===== src/rtl/cp0_exception_ctrl_if.sv =====
// Pipeline-facing signal bundle of the CP0 exception controller.
// The master side is the pipeline (M stage); the slave side is the controller.
interface cp0_exception_ctrl_if #(
   parameter int INT_WIDTH = 6
);
   logic [4:0]           A1;
   logic [4:0]           A2;
   logic [31:0]          DIn;
   logic                 WE;
   logic [31:0]          VPC;
   logic                 BDIn;
   logic [4:0]           ExcCodeIn;
   logic [INT_WIDTH-1:0] HWInt;
   logic                 EXLClr;
   logic [31:0]          DOut;
   logic [31:0]          EPCOut;
   logic [31:0]          HandlerPC;
   logic                 Req;

   modport master (
      output A1, A2, DIn, WE, VPC, BDIn, ExcCodeIn, HWInt, EXLClr,
      input  DOut, EPCOut, HandlerPC, Req
   );

   modport slave (
      input  A1, A2, DIn, WE, VPC, BDIn, ExcCodeIn, HWInt, EXLClr,
      output DOut, EPCOut, HandlerPC, Req
   );
endinterface


===== src/rtl/cp0_exception_ctrl.sv =====
// Coprocessor-0 exception controller: SR/Cause/EPC, interrupt and exception
// arbitration, handler redirect request, mfc0 read port and eret return address.
module cp0_exception_ctrl #(
   parameter logic [31:0] HANDLER_ADDR = 32'h0000_4180,
   parameter int          INT_WIDTH    = 6
) (
   input logic                clk,
   input logic                reset,
   cp0_exception_ctrl_if.slave bus
);

   localparam logic [4:0] REG_SR    = 5'd12;
   localparam logic [4:0] REG_CAUSE = 5'd13;
   localparam logic [4:0] REG_EPC   = 5'd14;

   // Architectural state
   logic [INT_WIDTH-1:0] im_r;
   logic                 exl_r;
   logic                 ie_r;
   logic                 bd_r;
   logic [INT_WIDTH-1:0] ip_r;
   logic [4:0]           exc_code_r;
   logic [31:0]          epc_r;

   // Next-state values
   logic [INT_WIDTH-1:0] im_nxt_s;
   logic                 exl_nxt_s;
   logic                 ie_nxt_s;
   logic                 bd_nxt_s;
   logic [4:0]           exc_code_nxt_s;
   logic [31:0]          epc_nxt_s;

   logic                 int_req_s;
   logic                 exc_req_s;
   logic                 req_s;
   logic                 sr_wr_s;
   logic                 epc_wr_s;
   logic [31:0]          sr_s;
   logic [31:0]          cause_s;
   logic [31:0]          dout_s;
   logic                 unused_s;

   // Request arbitration; Req is forced low while reset is asserted
   always_comb begin
      int_req_s = ie_r & ~exl_r & (|(bus.HWInt & im_r));
      exc_req_s = (bus.ExcCodeIn != 5'd0) & ~exl_r;
      req_s     = reset & (int_req_s | exc_req_s);
      sr_wr_s   = bus.WE & (bus.A2 == REG_SR);
      epc_wr_s  = bus.WE & (bus.A2 == REG_EPC);
   end

   // Next-state selection: a taken request drops any same-cycle mtc0 or eret
   always_comb begin
      im_nxt_s       = im_r;
      exl_nxt_s      = exl_r;
      ie_nxt_s       = ie_r;
      bd_nxt_s       = bd_r;
      exc_code_nxt_s = exc_code_r;
      epc_nxt_s      = epc_r;
      if (req_s) begin
         exl_nxt_s      = 1'b1;
         bd_nxt_s       = bus.BDIn;
         exc_code_nxt_s = int_req_s ? 5'd0 : bus.ExcCodeIn;
         epc_nxt_s      = bus.BDIn ? (bus.VPC - 32'd4) : bus.VPC;
      end else begin
         if (sr_wr_s) begin
            im_nxt_s  = bus.DIn[10 +: INT_WIDTH];
            exl_nxt_s = bus.DIn[1];
            ie_nxt_s  = bus.DIn[0];
         end else begin
            im_nxt_s  = im_r;
         end
         // eret overrides only the EXL bit of a concurrent SR write
         if (bus.EXLClr) begin
            exl_nxt_s = 1'b0;
         end else begin
            exl_nxt_s = exl_nxt_s;
         end
         if (epc_wr_s) begin
            epc_nxt_s = bus.DIn;
         end else begin
            epc_nxt_s = epc_r;
         end
      end
   end

   // State registers with asynchronous active-low clear
   always_ff @(posedge clk or negedge reset) begin
      if (!reset) begin
         im_r       <= {INT_WIDTH{1'b0}};
         exl_r      <= 1'b0;
         ie_r       <= 1'b0;
         bd_r       <= 1'b0;
         ip_r       <= {INT_WIDTH{1'b0}};
         exc_code_r <= 5'd0;
         epc_r      <= 32'd0;
      end else begin
         im_r       <= im_nxt_s;
         exl_r      <= exl_nxt_s;
         ie_r       <= ie_nxt_s;
         bd_r       <= bd_nxt_s;
         ip_r       <= bus.HWInt;
         exc_code_r <= exc_code_nxt_s;
         epc_r      <= epc_nxt_s;
      end
   end

   // Architectural views of SR and Cause with unused bits held at zero
   always_comb begin
      sr_s                     = 32'd0;
      sr_s[10 +: INT_WIDTH]    = im_r;
      sr_s[1]                  = exl_r;
      sr_s[0]                  = ie_r;
      cause_s                  = 32'd0;
      cause_s[31]              = bd_r;
      cause_s[10 +: INT_WIDTH] = ip_r;
      cause_s[6:2]             = exc_code_r;
   end

   // mfc0 read mux; shows pre-edge contents with no write bypass
   always_comb begin
      case (bus.A1)
         REG_SR:    dout_s = sr_s;
         REG_CAUSE: dout_s = cause_s;
         REG_EPC:   dout_s = epc_r;
         default:   dout_s = 32'd0;
      endcase
   end

   assign bus.DOut      = dout_s;
   assign bus.EPCOut    = epc_r;
   assign bus.HandlerPC = HANDLER_ADDR;
   assign bus.Req       = req_s;

   // DIn bits outside the SR fields are never stored
   assign unused_s = ^{bus.DIn[31:10+INT_WIDTH], bus.DIn[9:2]};

endmodule


===== src/flat_wrapper.sv =====
// flat-port wrapper written by rule: the top's interface ports become plain ports
module cp0_exception_ctrl_flat 
#(
   parameter logic [31:0] HANDLER_ADDR = 32'h0000_4180,
   parameter int          INT_WIDTH    = 6
)
  (clk, reset, bus_A1, bus_A2, bus_DIn, bus_WE, bus_VPC, bus_BDIn, bus_ExcCodeIn, bus_HWInt, bus_EXLClr, bus_DOut, bus_EPCOut, bus_HandlerPC, bus_Req);
  cp0_exception_ctrl_if #(.INT_WIDTH(INT_WIDTH)) bus_i ();
  input logic clk;
  input logic reset;
  input wire logic [$bits(bus_i.A1)-1:0] bus_A1;
  input wire logic [$bits(bus_i.A2)-1:0] bus_A2;
  input wire logic [$bits(bus_i.DIn)-1:0] bus_DIn;
  input wire logic [$bits(bus_i.WE)-1:0] bus_WE;
  input wire logic [$bits(bus_i.VPC)-1:0] bus_VPC;
  input wire logic [$bits(bus_i.BDIn)-1:0] bus_BDIn;
  input wire logic [$bits(bus_i.ExcCodeIn)-1:0] bus_ExcCodeIn;
  input wire logic [$bits(bus_i.HWInt)-1:0] bus_HWInt;
  input wire logic [$bits(bus_i.EXLClr)-1:0] bus_EXLClr;
  output wire logic [$bits(bus_i.DOut)-1:0] bus_DOut;
  output wire logic [$bits(bus_i.EPCOut)-1:0] bus_EPCOut;
  output wire logic [$bits(bus_i.HandlerPC)-1:0] bus_HandlerPC;
  output wire logic [$bits(bus_i.Req)-1:0] bus_Req;
  assign bus_i.A1 = bus_A1;
  assign bus_i.A2 = bus_A2;
  assign bus_i.DIn = bus_DIn;
  assign bus_i.WE = bus_WE;
  assign bus_i.VPC = bus_VPC;
  assign bus_i.BDIn = bus_BDIn;
  assign bus_i.ExcCodeIn = bus_ExcCodeIn;
  assign bus_i.HWInt = bus_HWInt;
  assign bus_i.EXLClr = bus_EXLClr;
  assign bus_DOut = bus_i.DOut;
  assign bus_EPCOut = bus_i.EPCOut;
  assign bus_HandlerPC = bus_i.HandlerPC;
  assign bus_Req = bus_i.Req;
  cp0_exception_ctrl #(.HANDLER_ADDR(HANDLER_ADDR), .INT_WIDTH(INT_WIDTH)) u_core (.clk(clk), .reset(reset), .bus(bus_i));
endmodule

===== config.mk =====
export PLATFORM = asap7
export DESIGN_NAME = cp0_exception_ctrl_flat
export DESIGN_NICKNAME = d
export VERILOG_FILES = /design/src/rtl/cp0_exception_ctrl_if.sv /design/src/rtl/cp0_exception_ctrl.sv /design/src/flat_wrapper.sv
export SDC_FILE = /design/constraint.sdc
export NUM_CORES = 1
export LEC_CHECK = 0
export BUFFER_PORTS_ARGS = -buffer_cell BUFx2_ASAP7_75t_R
export CAP_MARGIN = 30
export CORE_MARGIN = 1
export CORE_UTILIZATION = 29
export CORNER = TC
export CTS_CLUSTER_SIZE = 10
export DETAILED_ROUTE_END_ITERATION = 8
export HOLD_SLACK_MARGIN = 8.0
export PLACE_DENSITY_LB_ADDON = 0.25
export RECOVER_POWER = 25
export SETUP_SLACK_MARGIN = 40.0
export SYNTH_ARGS = -nofsm -noshare
export SYNTH_HDL_FRONTEND = slang
export SYNTH_SLANG_ARGS = --single-unit

===== constraint.sdc =====
# times in ps, capacitances in fF
create_clock -name clk -period 330 [get_ports clk]
set_input_delay 33 -clock clk [delete_from_list [all_inputs] [get_ports clk]]
set_output_delay 33 -clock clk [all_outputs]
set_load 10 [all_outputs]

==> summary.txt, run 1 <==
Critical path
  – Crit-path max cell delay: 68 ps
  – Crit. Startpoint: u_core.im_r[4]
  – R2R Setup Slk: 49 ps
  – Worst Setup EP: bus_Req
  – Kind of end point of the critical path: primary output
  – Crit Path Class: reg -> out
  – Reg-to-reg startpoint: u_core.im_r[4]
  – Arr. time, crit path: ~260 ps
  – Required @ worst endpoint: 297 ps
  – Crit path max-delay cell type: DFFASRHQNx1
  – Crit-path max FO: 2
  – Crit path cell chain: INVx1 > AO22x2 > OA31x2 > NOR2x2 > INVx2 > BUFx6f
  – Crit Reg-Reg Endpoint: u_core.bus.EPCOut[19]
  – Worst setup SP type: register
  – R2R cell count: 8

Power and ir drop
  – Power density over the cells: 14380 nW/um^2
  – Leak: 61.51 nW
  – Maximum VDD drop: 3.993 mV

Final layout
  – Share of cells above drive strength 1: 0.4776
  – Area grow syn2layout: 37.08%
  – Fill count: between 1000 and 1500
  – Multi-input logic area: 33.04 sq um
  – Most frequent cells in the layout: 215 x BUFx2, 59 x INVx1, 55 x TIEHIx1
  – Most common cell after layout, fill and taps aside: BUFx2
  – Final Util: 0.4091
  – Final layout net count: 849
  – Diodes inserted: 0
  – FF+latch area: 19.71 sq um

CTS
  – H-tree Lvls: 2
  – Clock Latency Late Sink: 63 ps
  – TritonCTS clock tree: done
  – Clock slew at the register clock pins of the worst setup and hold paths: 35 ps
  – CTS root buffer: BUFx4
  – Clk sinks: 52
  – Clock Path Buffers: 2
  – Num CTS Buffers: 5

Detailed routing
  – Final Routed Wirelength: 1.760 mm
  – DR iter-0 viols: 106
  – Drt wl/cell: slightly above 2 um
  – First-pass DRT Iterations: 2
  – Via count: 5424
  – DRC violations left: 0
  – ANT nets after route: 0
  – Via density: 6.278

STA
  – Slew HR: 0.4878
  – RSZ-0062 raised after global routing: yes
  – Final Hold Vio Count: 0
  – Slew Limit Fails: 0
  – Hold slack: 10.78 ps
  – Post-layout min period: 296.6 ps
  – Clock Skew: 5.443 ps
  – Setup TNS: 0 ps
  – Period utilisation layout: 0.8989
  – Final-report setup violation count: 0
  – Slew @ Worst Pin: between 150 and 200 ps
  – Fmax: ~3400 MHz

Floorplan
  – Die Area: 268.3 sq um
  – Num rows: between 50 and 60
  – Die Height: 16.38 um
  – Core area: 200.9 sq um
  – Ports: around 190
  – Die W: 16.38 um
  – Initial core utilization: 0.2985

Synth
  – Synth warnings: 1
  – Yosys reg bits: 52
  – Ys async rst share: 1.000
  – Mapped cell area: 59.97 sq um
  – Syn Inst Count: just under 500
  – Top_reg_cell synth: DFFASRHQNx1
  – Syn avg cell area: about 0.12 sq um
  – Library cells used by synthesis: 33
  – Post-synthesis sequential area ratio: 0.3287

Run status
  – Status: finished, final reports clean

Worst hold path
  – Hold Crit Class: in -> reg

Global route
  – First-pass GRT wire length: 2.684 mm
  – Vias in the first global route: between 5000 and 6000
  – Gr ovfl total: 0
  – Tot GR Track Use: 0.07935
  – Largest net degree at the start of global routing: 47

Placement
  – Placer Congestion: approximately 0.55
  – IO buf count: approximately 150
  – Detailed placement HPWL: 1.360 mm

Run
  – Max Cap Violations: 0
per-layer routing:
| layer | GRT usage | routed length [um] | part of all wire | vias up |
|---|---|---|---|---|
| M2 | 0.1673 | 624 | 0.35 | 2871 |
| M5 | 0.02788 | 108 | 0.061 | 0 |
| M1 | - | - | - | 2079 |
| M6 | 0 | 0 | 0 | 0 |
| M4 | 0.02997 | 173 | 0.098 | 114 |
| M3 | 0.1621 | 855 | 0.49 | 360 |
| M7 | 0 | 0 | 0 | - |
report_power, final:
| part | switching (mW) | internal [mW] | total, mW |
|---|---|---|---|
| combinational | 0.447 | 0.273 | 0.720 |
| sequential | 0.0624 | 0.289 | 0.352 |
| clock | 0.0747 | 0.0352 | 0.110 |
| total | 0.584 | 0.597 | 1.18 |
how the worst min path moves through the flow:
stage | start | end | slack, ps | cells past startpoint
2_1_floorplan | reset | u_core.bd_r | 12 | 0
3_3_place_gp | bus_HWInt[4] | u_core.ip_r[4] | 40 | 1
3_5_place_dp | bus_HWInt[1] | u_core.ip_r[1] | 40 | 1
4_1_cts | bus_VPC[3] | u_core.bus.EPCOut[3] | 8 | 4
5_1_grt | bus_DIn[13] | u_core.im_r[3] | 9 | 3
6_report | bus_VPC[21] | u_core.bus.EPCOut[21] | 11 | 3
cells in the mapped netlist, types with 3 or more instances:
library cell / count / area, sq um
BUFx2: 61 / 4.447
INVx1: 60 / 2.624
DFFASRHQNx1: 52 / 19.71
OR4x1: 50 / 5.103
AND2x2: 43 / 3.762
OA21x2: 35 / 3.572
NOR2x1: 32 / 2.799
NAND2x1: 21 / 1.837
OR3x1: 20 / 1.750
AO21x1: 17 / 1.487
XNOR2x1: 13 / 2.274
OR5x1: 12 / 1.400
OAI21x1: 11 / 1.283
AOI21x1: 8 / 0.9331
AO32x1: 6 / 0.6998
OA211x2: 6 / 0.6998
OAI22x1: 6 / 0.8748
XNOR2x2: 6 / 0.9623
OR2x2: 4 / 0.3499
AO22x1: 3 / 0.3937
OA31x2: 3 / 0.6561
OR4x2: 3 / 0.3499
critical path, delay by kind of cell (launching register included):
kind / cells / cell delay (ps)
and+or+nand+nor: 1 / 16
buffers and inverters: 3 / 49
DFF: 1 / 68
AOI/OAI and AO/OA: 2 / 65
registers in the layout (all words and copies together) (netlist names):
| name | cells |
|---|---|
| u_core.ip_r | 6 |
| u_core.bus.EPCOut | 32 |
| u_core.ie_r | 1 |
| u_core.bd_r | 1 |
| u_core.exc_code_r | 5 |
| u_core.exl_r | 1 |
| u_core.im_r | 6 |
stage by stage:
step	instances	instance area (sq um)	power (mW)	setup WS [ps]
after floorplan	570	63.55	0.8981	41.61
after global placement	777	74.36	1.029	24.75
after detailed placement	777	74.36	1.030	22.17
after CTS	859	81.46	1.178	34.38
after global routing	864	82.20	1.221	22.59
final	864	82.20	1.182	33.37
cells by family (layout without fill, tap and decap cells):
kind of cell | Yosys count | in the layout | share of synthesized area
AO/OA/AOI/OAI | 98 | 98 | 0.1841
XOR/XNOR | 21 | 21 | 0.05932
buffers and inverters | 123 | 313 | 0.1228
flip-flops | 52 | 52 | 0.3287
other | 2 | 84 | 0.001459
AND/OR/NAND/NOR | 192 | 192 | 0.3037
final cells by class:
type | count | share of cell area
clock inverters | 3 | 0.009578
multi-input cells | 311 | 0.4019
inverters | 60 | 0.03210
clock buffers | 5 | 0.006208
flip-flops and latches | 52 | 0.2398
well taps | 104 | 0.03689
tie cells | 84 | 0.04470
repair buffers | 245 | 0.2288
timing repair:
item / CTS / global route
hold buffers: 59 / 1
endpoints found under the hold margin: 79 / 1
gates resized for setup: 8 / 7
setup buffers: 15 / 4
setup endpoints to repair: 8 / 28
pin swaps: 2 / 1
No activity file was read; power rests on OpenSTA's default activity.
==> run 2: changes to the inputs <==
- ABC_AREA: unset -> 1
==> run 2 against run 1 <==
  * Register-to-register slack worse by 11 ps
  * Sequential cell count did not move
  * Routed wire length increased by 3.2%
  * Non-clock buffer count is 18 higher
  * Sequential share of layout area is 2.9 points lower
  * Via count increased by 5.0%
==> summary.txt, run 2 <==
Critical path
  – Reg-to-reg startpoint: u_core.im_r[1] (was u_core.im_r[4])
  – Required @ worst endpoint: 297 ps (about the same)
  – Worst setup SP type: register (unchanged)
  – Kind of end point of the critical path: primary output (unchanged)
  – Crit Path Class: reg -> out (unchanged)
  – Arr. time, crit path: 268 ps (was 264 ps)
  – Crit Reg-Reg Endpoint: u_core.bus.EPCOut[2] (was u_core.bus.EPCOut[19])
  – Crit-path max FO: 5 (was 2)
  – R2R Setup Slk: 38 ps (was 49 ps)
  – Crit. Startpoint: u_core.im_r[1] (was u_core.im_r[4])
  – R2R cell count: 11 (was 8)

Global route
  – Largest net degree at the start of global routing: 53 (was 47)
  – First-pass GRT wire length: 2.727 mm (was 2.684 mm)
  – Tot GR Track Use: 0.07177 (was 0.07935)
  – Gr ovfl total: 0 (unchanged)
  – Vias in the first global route: 5392 (was 5444)

Final layout
  – Design Area, Final: 93.49 sq um (was 82.20 sq um)
  – Area grow syn2layout: 37.92% (was 37.08%)
  – Layout Cells excl Fill: 1013 (was 864)
  – Most frequent cells in the layout: 227 x BUFx2, 123 x INVx1, 98 x NAND2x1 (was 215 x BUFx2, 59 x INVx1, 55 x TIEHIx1)
  – Final layout net count: 990 (was 849)
  – Final Util: 0.4060 (was 0.4091)
  – Share of cells above drive strength 1: 0.3740 (was 0.4776)
  – Diodes inserted: 0 (unchanged)
  – Most common cell after layout, fill and taps aside: BUFx2 (unchanged)
  – Fill count: 1312 (was 1082)
  – Max reg flops: 32 (unchanged)

Detailed routing
  – Via density: 5.621 (was 6.278)
  – First-pass DRT Iterations: 3 (was 2)
  – Via count: 5694 (was 5424)
  – ANT nets after route: 0 (unchanged)
  – Final Routed Wirelength: 1.816 mm (was 1.760 mm)
  – Drt wl/cell: 1.793 um (was 2.037 um)
  – DRC violations left: 0 (unchanged)
  – DR iter-0 viols: 63 (was 106)

Synth
  – Synth warnings: 1 (unchanged)
  – Yosys top cell area share: 0.2908 (was 0.3287)
  – Mapped cell area: 67.78 sq um (was 59.97 sq um)
  – Post-synth top cells: 126 x INVx1, 99 x NAND2x1, 65 x NOR2x1, 52 x DFFASRHQNx1, 46 x OAI21x1 (was 61 x BUFx2, 60 x INVx1, 52 x DFFASRHQNx1, 50 x OR4x1, 43 x AND2x2)
  – Yosys reg bits: 52 (unchanged)
  – Syn avg cell area: 0.1132 sq um (was 0.1229 sq um)
  – Synth area leaders: DFFASRHQNx1 29%, NAND2x1 13%, NOR2x1 8.4%, INVx1 8.1%, OAI21x1 7.9% (was DFFASRHQNx1 33%, OR4x1 8.5%, BUFx2 7.4%, AND2x2 6.3%, OA21x2 6.0%)
  – Ys async rst share: 1.000 (unchanged)
  – Library cells used by synthesis: 24 (was 33)
  – Post-synthesis sequential area ratio: 0.2908 (was 0.3287)
  – Top_reg_cell synth: DFFASRHQNx1 (unchanged)
  – Syn Inst Count: 599 (was 488)
  – Top cell type by total area after synthesis: DFFASRHQNx1 (unchanged)
  – Most frequent cell after synthesis: INVx1 (was BUFx2)

CTS
  – Num CTS Buffers: 5 (unchanged)
  – H-tree Lvls: 2 (unchanged)
  – Clock Latency Late Sink: 62 ps (was 63 ps)
  – CTS root buffer: BUFx4 (unchanged)
  – Clock slew at the register clock pins of the worst setup and hold paths: 33 ps (was 35 ps)
  – Clk sinks: 52 (unchanged)
  – TritonCTS clock tree: done (unchanged)
  – Clock Path Buffers: 2 (unchanged)

Worst hold path
  – Hold Crit Class: in -> reg (unchanged)
  – Hold Crit Start: bus_ExcCodeIn[0] (was bus_VPC[21])
  – WHS Endpoint: u_core.exc_code_r[0] (was u_core.bus.EPCOut[21])
  – Hold depth: 4 (was 3)

Placement
  – Placed cell area: 83.18 sq um (was 74.36 sq um)
  – Dpl ws: 32.91 ps (was 22.17 ps)
  – Placed cells: 907 (was 777)
  – Placer Congestion: 0.5313 (was 0.5505)
  – Detailed placement HPWL: 1.437 mm (was 1.360 mm)
  – IO buf count: 154 (unchanged)

STA
  – Setup ws final: 28.82 ps (was 33.37 ps)
  – Slew Limit Fails: 0 (unchanged)
  – Final-report setup violation count: 0 (unchanged)
  – Slew @ Worst Pin: 239.7 ps (was 163.9 ps)
  – Period utilisation layout: 0.9127 (was 0.8989)
  – Post-layout min period: 301.2 ps (was 296.6 ps)
  – Fmax: 3320 MHz (was 3371 MHz)
  – Hold slack: 12.06 ps (was 10.78 ps)
  – Clock Skew: 5.069 ps (was 5.443 ps)
  – RSZ-0062 raised after global routing: yes (unchanged)
  – Setup TNS: 0 ps (unchanged)
  – Final Hold Vio Count: 0 (unchanged)
  – Slew HR: 0.2508 (was 0.4878)

Floorplan
  – Core area: 230.2 sq um (was 200.9 sq um)
  – Num rows: 56 (was 52)
  – Die W: 17.29 um (was 16.38 um)
  – Die Area: 298.9 sq um (was 268.3 sq um)
  – Ports: 187 (unchanged)
  – Die Height: 17.29 um (was 16.38 um)
  – Initial core utilization: 0.2944 (was 0.2985)

Run status
  – Status: finished, final reports clean (unchanged)

Power and ir drop
  – Maximum VDD drop: 3.378 mV (was 3.993 mV)
  – Power density over the cells: 10710 nW/um^2 (was 14380 nW/um^2)
  – Leak: 68.38 nW (was 61.51 nW)
  – Total Power: 1.002 mW (was 1.182 mW)

Run
  – Max Cap Violations: 0 (unchanged)
run 2: changes by cell type in the layout (fill, tap and decap cells not counted), sizes merged, moves of 17 or more:
| cell | delta |
|---|---|
| OR3 | -17 |
| NAND2 | +78 |
| OAI21 | +35 |
| NOR2 | +33 |
| NAND3 | +30 |
| AND2 | -19 |
| BUF | +18 |
| INV | +68 |
| OR4 | -53 |
run 2: cell families after synthesis:
kind of cell | Yosys count | synth area share
other | 2 | 0.001291
XOR/XNOR | 16 | 0.03786
AO/OA/AOI/OAI | 110 | 0.1809
AND/OR/NAND/NOR | 241 | 0.3498
buffers and inverters | 178 | 0.1394
flip-flops | 52 | 0.2908
run 2: worst max path at each step:
stage                                        to  slack (ps)  cells past startpoint
final                                   bus_Req          29                      7
after global routing                    bus_Req          18                      7
after CTS                               bus_Req          22                      7
after detailed placement            u_core.ie_r          33                     10
after global placement    u_core.bus.EPCOut[18]          38                      9
after floorplan           u_core.bus.EPCOut[15]          44                     10
run 2: layout make-up:
class | count | area (sq um) | area share
multi-input cells | 367 | 38.65 | 0.4134
repair buffers | 263 | 21.51 | 0.2300
flip-flops and latches | 52 | 19.71 | 0.2109
inverters | 127 | 5.642 | 0.06036
tie cells | 84 | 3.674 | 0.03930
well taps | 112 | 3.266 | 0.03493
clock inverters | 3 | 0.5249 | 0.005614
clock buffers | 5 | 0.5103 | 0.005459
run 2: where the power goes:
part / switching [mW] / leakage (nW) / internal [mW]
logic: 0.427 / 58.2 / 0.203
registers: 0.0176 / 9.24 / 0.250
clock network: 0.0699 / 0.995 / 0.0338
run 2: critical path, stage by stage, from the launching register on:
cell	delay (ps)
DFFASRHQNx1	65
INVx2	12
NAND2x1	11
AND3x1	27
AOI21x1	15
OAI21x1	29
INVx4	18
BUFx12f	24
run 2: repair_timing:
item	4_1_cts	5_1_grt
hold buffers	70	3
setup endpoints to repair	20	42
hold endpoints to repair	39	3
gates cloned	1	6
gates resized for setup	18	19
pin swaps	1	4
setup buffers	6	12
run 2: metal layers:
layer  wire length [um]  vias up  track usage
M1                    -     2322            -
M2                  762     2971       0.1738
M3                  822      283       0.1295
M4                  123      118      0.02123
M5                  107        0      0.02911
M6                    0        0            0
M7                    0        -            0
==> run 3: changes to the inputs <==
--- a/config.mk
+++ b/config.mk
@@ -8,2 +8,3 @@
 export ABC_AREA = 1
+export ABC_CLOCK_PERIOD_IN_PS = 330
 export BUFFER_PORTS_ARGS = -buffer_cell BUFx2_ASAP7_75t_R
@@ -11,3 +12,3 @@
 export CORE_MARGIN = 1
-export CORE_UTILIZATION = 29
+export CORE_UTILIZATION = 52
 export CORNER = TC
==> constraint.sdc (replaced) <==
# times in ps, capacitances in fF
create_clock -name clk -period 330 [get_ports clk]
set_input_delay 16.5 -clock clk [delete_from_list [all_inputs] [get_ports clk]]
set_output_delay 16.5 -clock clk [all_outputs]
set_load 10 [all_outputs]
==> run 3 against run 2 <==
  * Total power shrank 3.3%
  * Register-to-register slack better by 11 ps
  * Combinational power shrank 4.8%
  * Fmax up 7.0%
  * Worst setup slack gained 20 ps
  * Sequential cell count is the same
  * Routed wire length fell by 7.9%
==> summary.txt, run 3 (synthesis results as in run 2) <==
Final layout
  – Area grow syn2layout: 34.59% (was 37.92%)
  – Fill count: 641 (was 1312)
  – Most common cell after layout, fill and taps aside: BUFx2 (unchanged)
  – Diodes inserted: 0 (unchanged)
  – Share of cells above drive strength 1: 0.3760 (was 0.3740)
  – Layout Cells excl Fill: 989 (was 1013)
  – Max reg flops: 32 (unchanged)
  – Most frequent cells in the layout: 256 x BUFx2, 123 x INVx1, 99 x NAND2x1 (was 227 x BUFx2, 123 x INVx1, 98 x NAND2x1)
  – Final layout net count: 997 (was 990)

Detailed routing
  – M4 Wirelength: 193 um (was 123 um)
  – ANT nets after route: 0 (unchanged)
  – M3 routed WL: 802 um (was 822 um)
  – Drt wl/cell: 1.691 um (was 1.793 um)
  – DR iter-0 viols: 87 (was 63)
  – Final Routed Wirelength: 1.672 mm (was 1.816 mm)
  – First-pass DRT Iterations: 4 (was 3)
  – DRC violations left: 0 (unchanged)
  – Via density: 5.930 (was 5.621)
  – M2 wire length: 557 um (was 762 um)
  – Via count: 5865 (was 5694)

Power and ir drop
  – Net load switching power: 0.4964 mW (was 0.5149 mW)
  – Maximum VDD drop: 4.115 mV (was 3.378 mV)
  – Power density over the cells: 10620 nW/um^2 (was 10710 nW/um^2)
  – Clock power frac: 0.103 (was 0.104)
  – Pint: 0.4720 mW (was 0.4867 mW)
  – Switching share of power: 0.5126 (was 0.5140)
  – Leak: 64.76 nW (was 68.38 nW)
  – Comb power frac: 0.619 (was 0.629)
  – Sequential Power Share: 0.278 (was 0.267)

STA
  – Setup TNS: 0 ps (unchanged)
  – Final-report setup violation count: 0 (unchanged)
  – Slew @ Worst Pin: 228.0 ps (was 239.7 ps)
  – RSZ-0062 raised after global routing: no (was yes)
  – Slew Limit Fails: 0 (unchanged)
  – Final Hold Vio Count: 0 (unchanged)
  – Clock Skew: 4.074 ps (was 5.069 ps)
  – Slew HR: 0.2874 (was 0.2508)
  – Hold slack: 7.829 ps (was 12.06 ps)
  – Period utilisation layout: 0.8532 (was 0.9127)
  – Post-layout min period: 281.6 ps (was 301.2 ps)
  – Fmax: 3551 MHz (was 3320 MHz)

Critical path
  – Crit path max-delay cell type: DFFASRHQNx1 (unchanged)
  – Crit Path Class: reg -> out (unchanged)
  – Required @ worst endpoint: 314 ps (was 297 ps)
  – Worst setup SP type: register (unchanged)
  – Top delay family on crit path: buffers and inverters (was flip-flops)
  – Worst Path Buf+Inv: 4 (was 3)
  – R2R cell count: 11 (unchanged)
  – Crit-path max FO: 5 (unchanged)
  – Critical path depth: 8 (was 7)
  – Arr. time, crit path: 265 ps (was 268 ps)
  – Kind of end point of the critical path: primary output (unchanged)
  – Crit path cell chain: INVx2 > NAND2x1 > AND3x1 > AOI21x1 > OAI21x1 > BUFx6f > INVx4 > BUFx6f (was INVx2 > NAND2x1 > AND3x1 > AOI21x1 > OAI21x1 > INVx4 > BUFx12f)
  – Crit-path max cell delay: 62 ps (was 65 ps)
  – Most common cell on crit path: BUFx6f

Global route
  – Vias in the first global route: 5911 (was 5392)
  – First-pass GRT wire length: 2.682 mm (was 2.727 mm)
  – Largest net degree at the start of global routing: 53 (unchanged)
  – Tot GR Track Use: 0.1145 (was 0.07177)
  – Gr ovfl total: 0 (unchanged)

CTS
  – Num CTS Buffers: 5 (unchanged)
  – H-tree Lvls: 2 (unchanged)
  – Clock slew at the register clock pins of the worst setup and hold paths: 27 ps (was 33 ps)
  – Clock Path Buffers: 2 (unchanged)
  – TritonCTS clock tree: done (unchanged)
  – Clk sinks: 52 (unchanged)
  – Clock Latency Late Sink: 59 ps (was 62 ps)
  – CTS root buffer: BUFx4 (unchanged)

Placement
  – Detailed placement HPWL: 1.321 mm (was 1.437 mm)
  – IO buf count: 154 (unchanged)
  – Placed cells: 874 (was 907)
  – Placer Congestion: 0.5770 (was 0.5313)

Run
  – Max Cap Violations: 0 (unchanged)

Floorplan
  – Die Height: 13.42 um (was 17.29 um)
  – Die W: 13.42 um (was 17.29 um)
  – Ports: 187 (unchanged)
  – Initial core utilization: 0.5399 (was 0.2944)
  – Die Area: 180.0 sq um (was 298.9 sq um)
  – Core area: 125.5 sq um (was 230.2 sq um)
  – Num rows: 41 (was 56)

Run status
  – Status: finished, final reports clean (unchanged)

Worst hold path
  – Hold Crit Class: in -> reg (unchanged)
  – Hold depth: 5 (was 4)
run 3: cell count changes in the layout (fill, tap and decap cells not counted), sizes merged:
cell     previous run  this run
BUF               268       277
CKINVDC             1         0
INV               129       127
run 3: power groups by stage:
stage	Combinational, mW	Clock [mW]	Sequential (mW)
after floorplan	0.463	0	0.272
after global placement	0.559	0	0.273
after detailed placement	0.563	0	0.274
after CTS	0.592	0.100	0.269
after global routing	0.623	0.106	0.272
final	0.600	0.0999	0.269
run 3: cell type report:
type / count / area (sq um) / area share
Sequential cell: 52 / 19.71 / 0.2161
Tie cell: 84 / 3.674 / 0.04027
Multi-Input combinational cell: 367 / 38.59 / 0.4230
Clock buffer: 7 / 0.7873 / 0.008630
Tap cell: 82 / 2.391 / 0.02621
Timing Repair Buffer: 270 / 20.43 / 0.2239
Inverter: 127 / 5.642 / 0.06185
run 3: worst reg2reg max path, stage delays in order, from the launching register on:
cell and delay, ps:
DFFASRHQNx1 62, INVx2 14, NAND2x1 14, AND3x1 27, AOI21x1 14, OAI21x1 17
BUFx6f 24, INVx4 10, BUFx4f 31, NAND2x1 25, NAND2x1 14, NAND2x1 12
run 3: layer usage:
metal	vias up	global-route usage	part of all wire
M1	2335	-	-
M2	3005	0.2460	0.33
M3	410	0.2289	0.48
M4	115	0.03682	0.12
M5	0	0.05167	0.071
M6	0	0	0
M7	-	0	0
run 3: through the flow:
stage            util  total power, mW  setup WS (ps)  area [sq um]
5_1_grt        0.7267            1.001          39.95         91.23
3_3_place_gp   0.6526           0.8323          42.85         81.93
3_5_place_dp   0.6526           0.8372          34.72         81.93
2_1_floorplan       -           0.7354          44.46         71.37
6_report       0.7267           0.9685          48.43         91.23
4_1_cts        0.7210           0.9605          40.31         90.51
run 3: timing repair:
action | 4_1_cts | 5_1_grt
hold buffers | 100 | 1
setup buffers | 2 | 4
gates resized for setup | 11 | 8
gates cloned | 0 | 1
endpoints found under the setup margin | 19 | 46
pin swaps | 1 | 1
hold endpoints to repair | 58 | 1
run 3: final timing paths:
check | from | end | slack, ps
setup / recovery | u_core.im_r[1] | bus_Req | 48
setup reg to reg | u_core.im_r[1] | u_core.bus.EPCOut[15] | 49
max in group asynchronous | reset | u_core.bus.EPCOut[21] | 242
min in group asynchronous | reset | u_core.bus.EPCOut[31] | 41
hold reg to reg | u_core.ie_r | u_core.ie_r | 63
hold / removal | bus_DIn[30] | u_core.bus.EPCOut[30] | 8
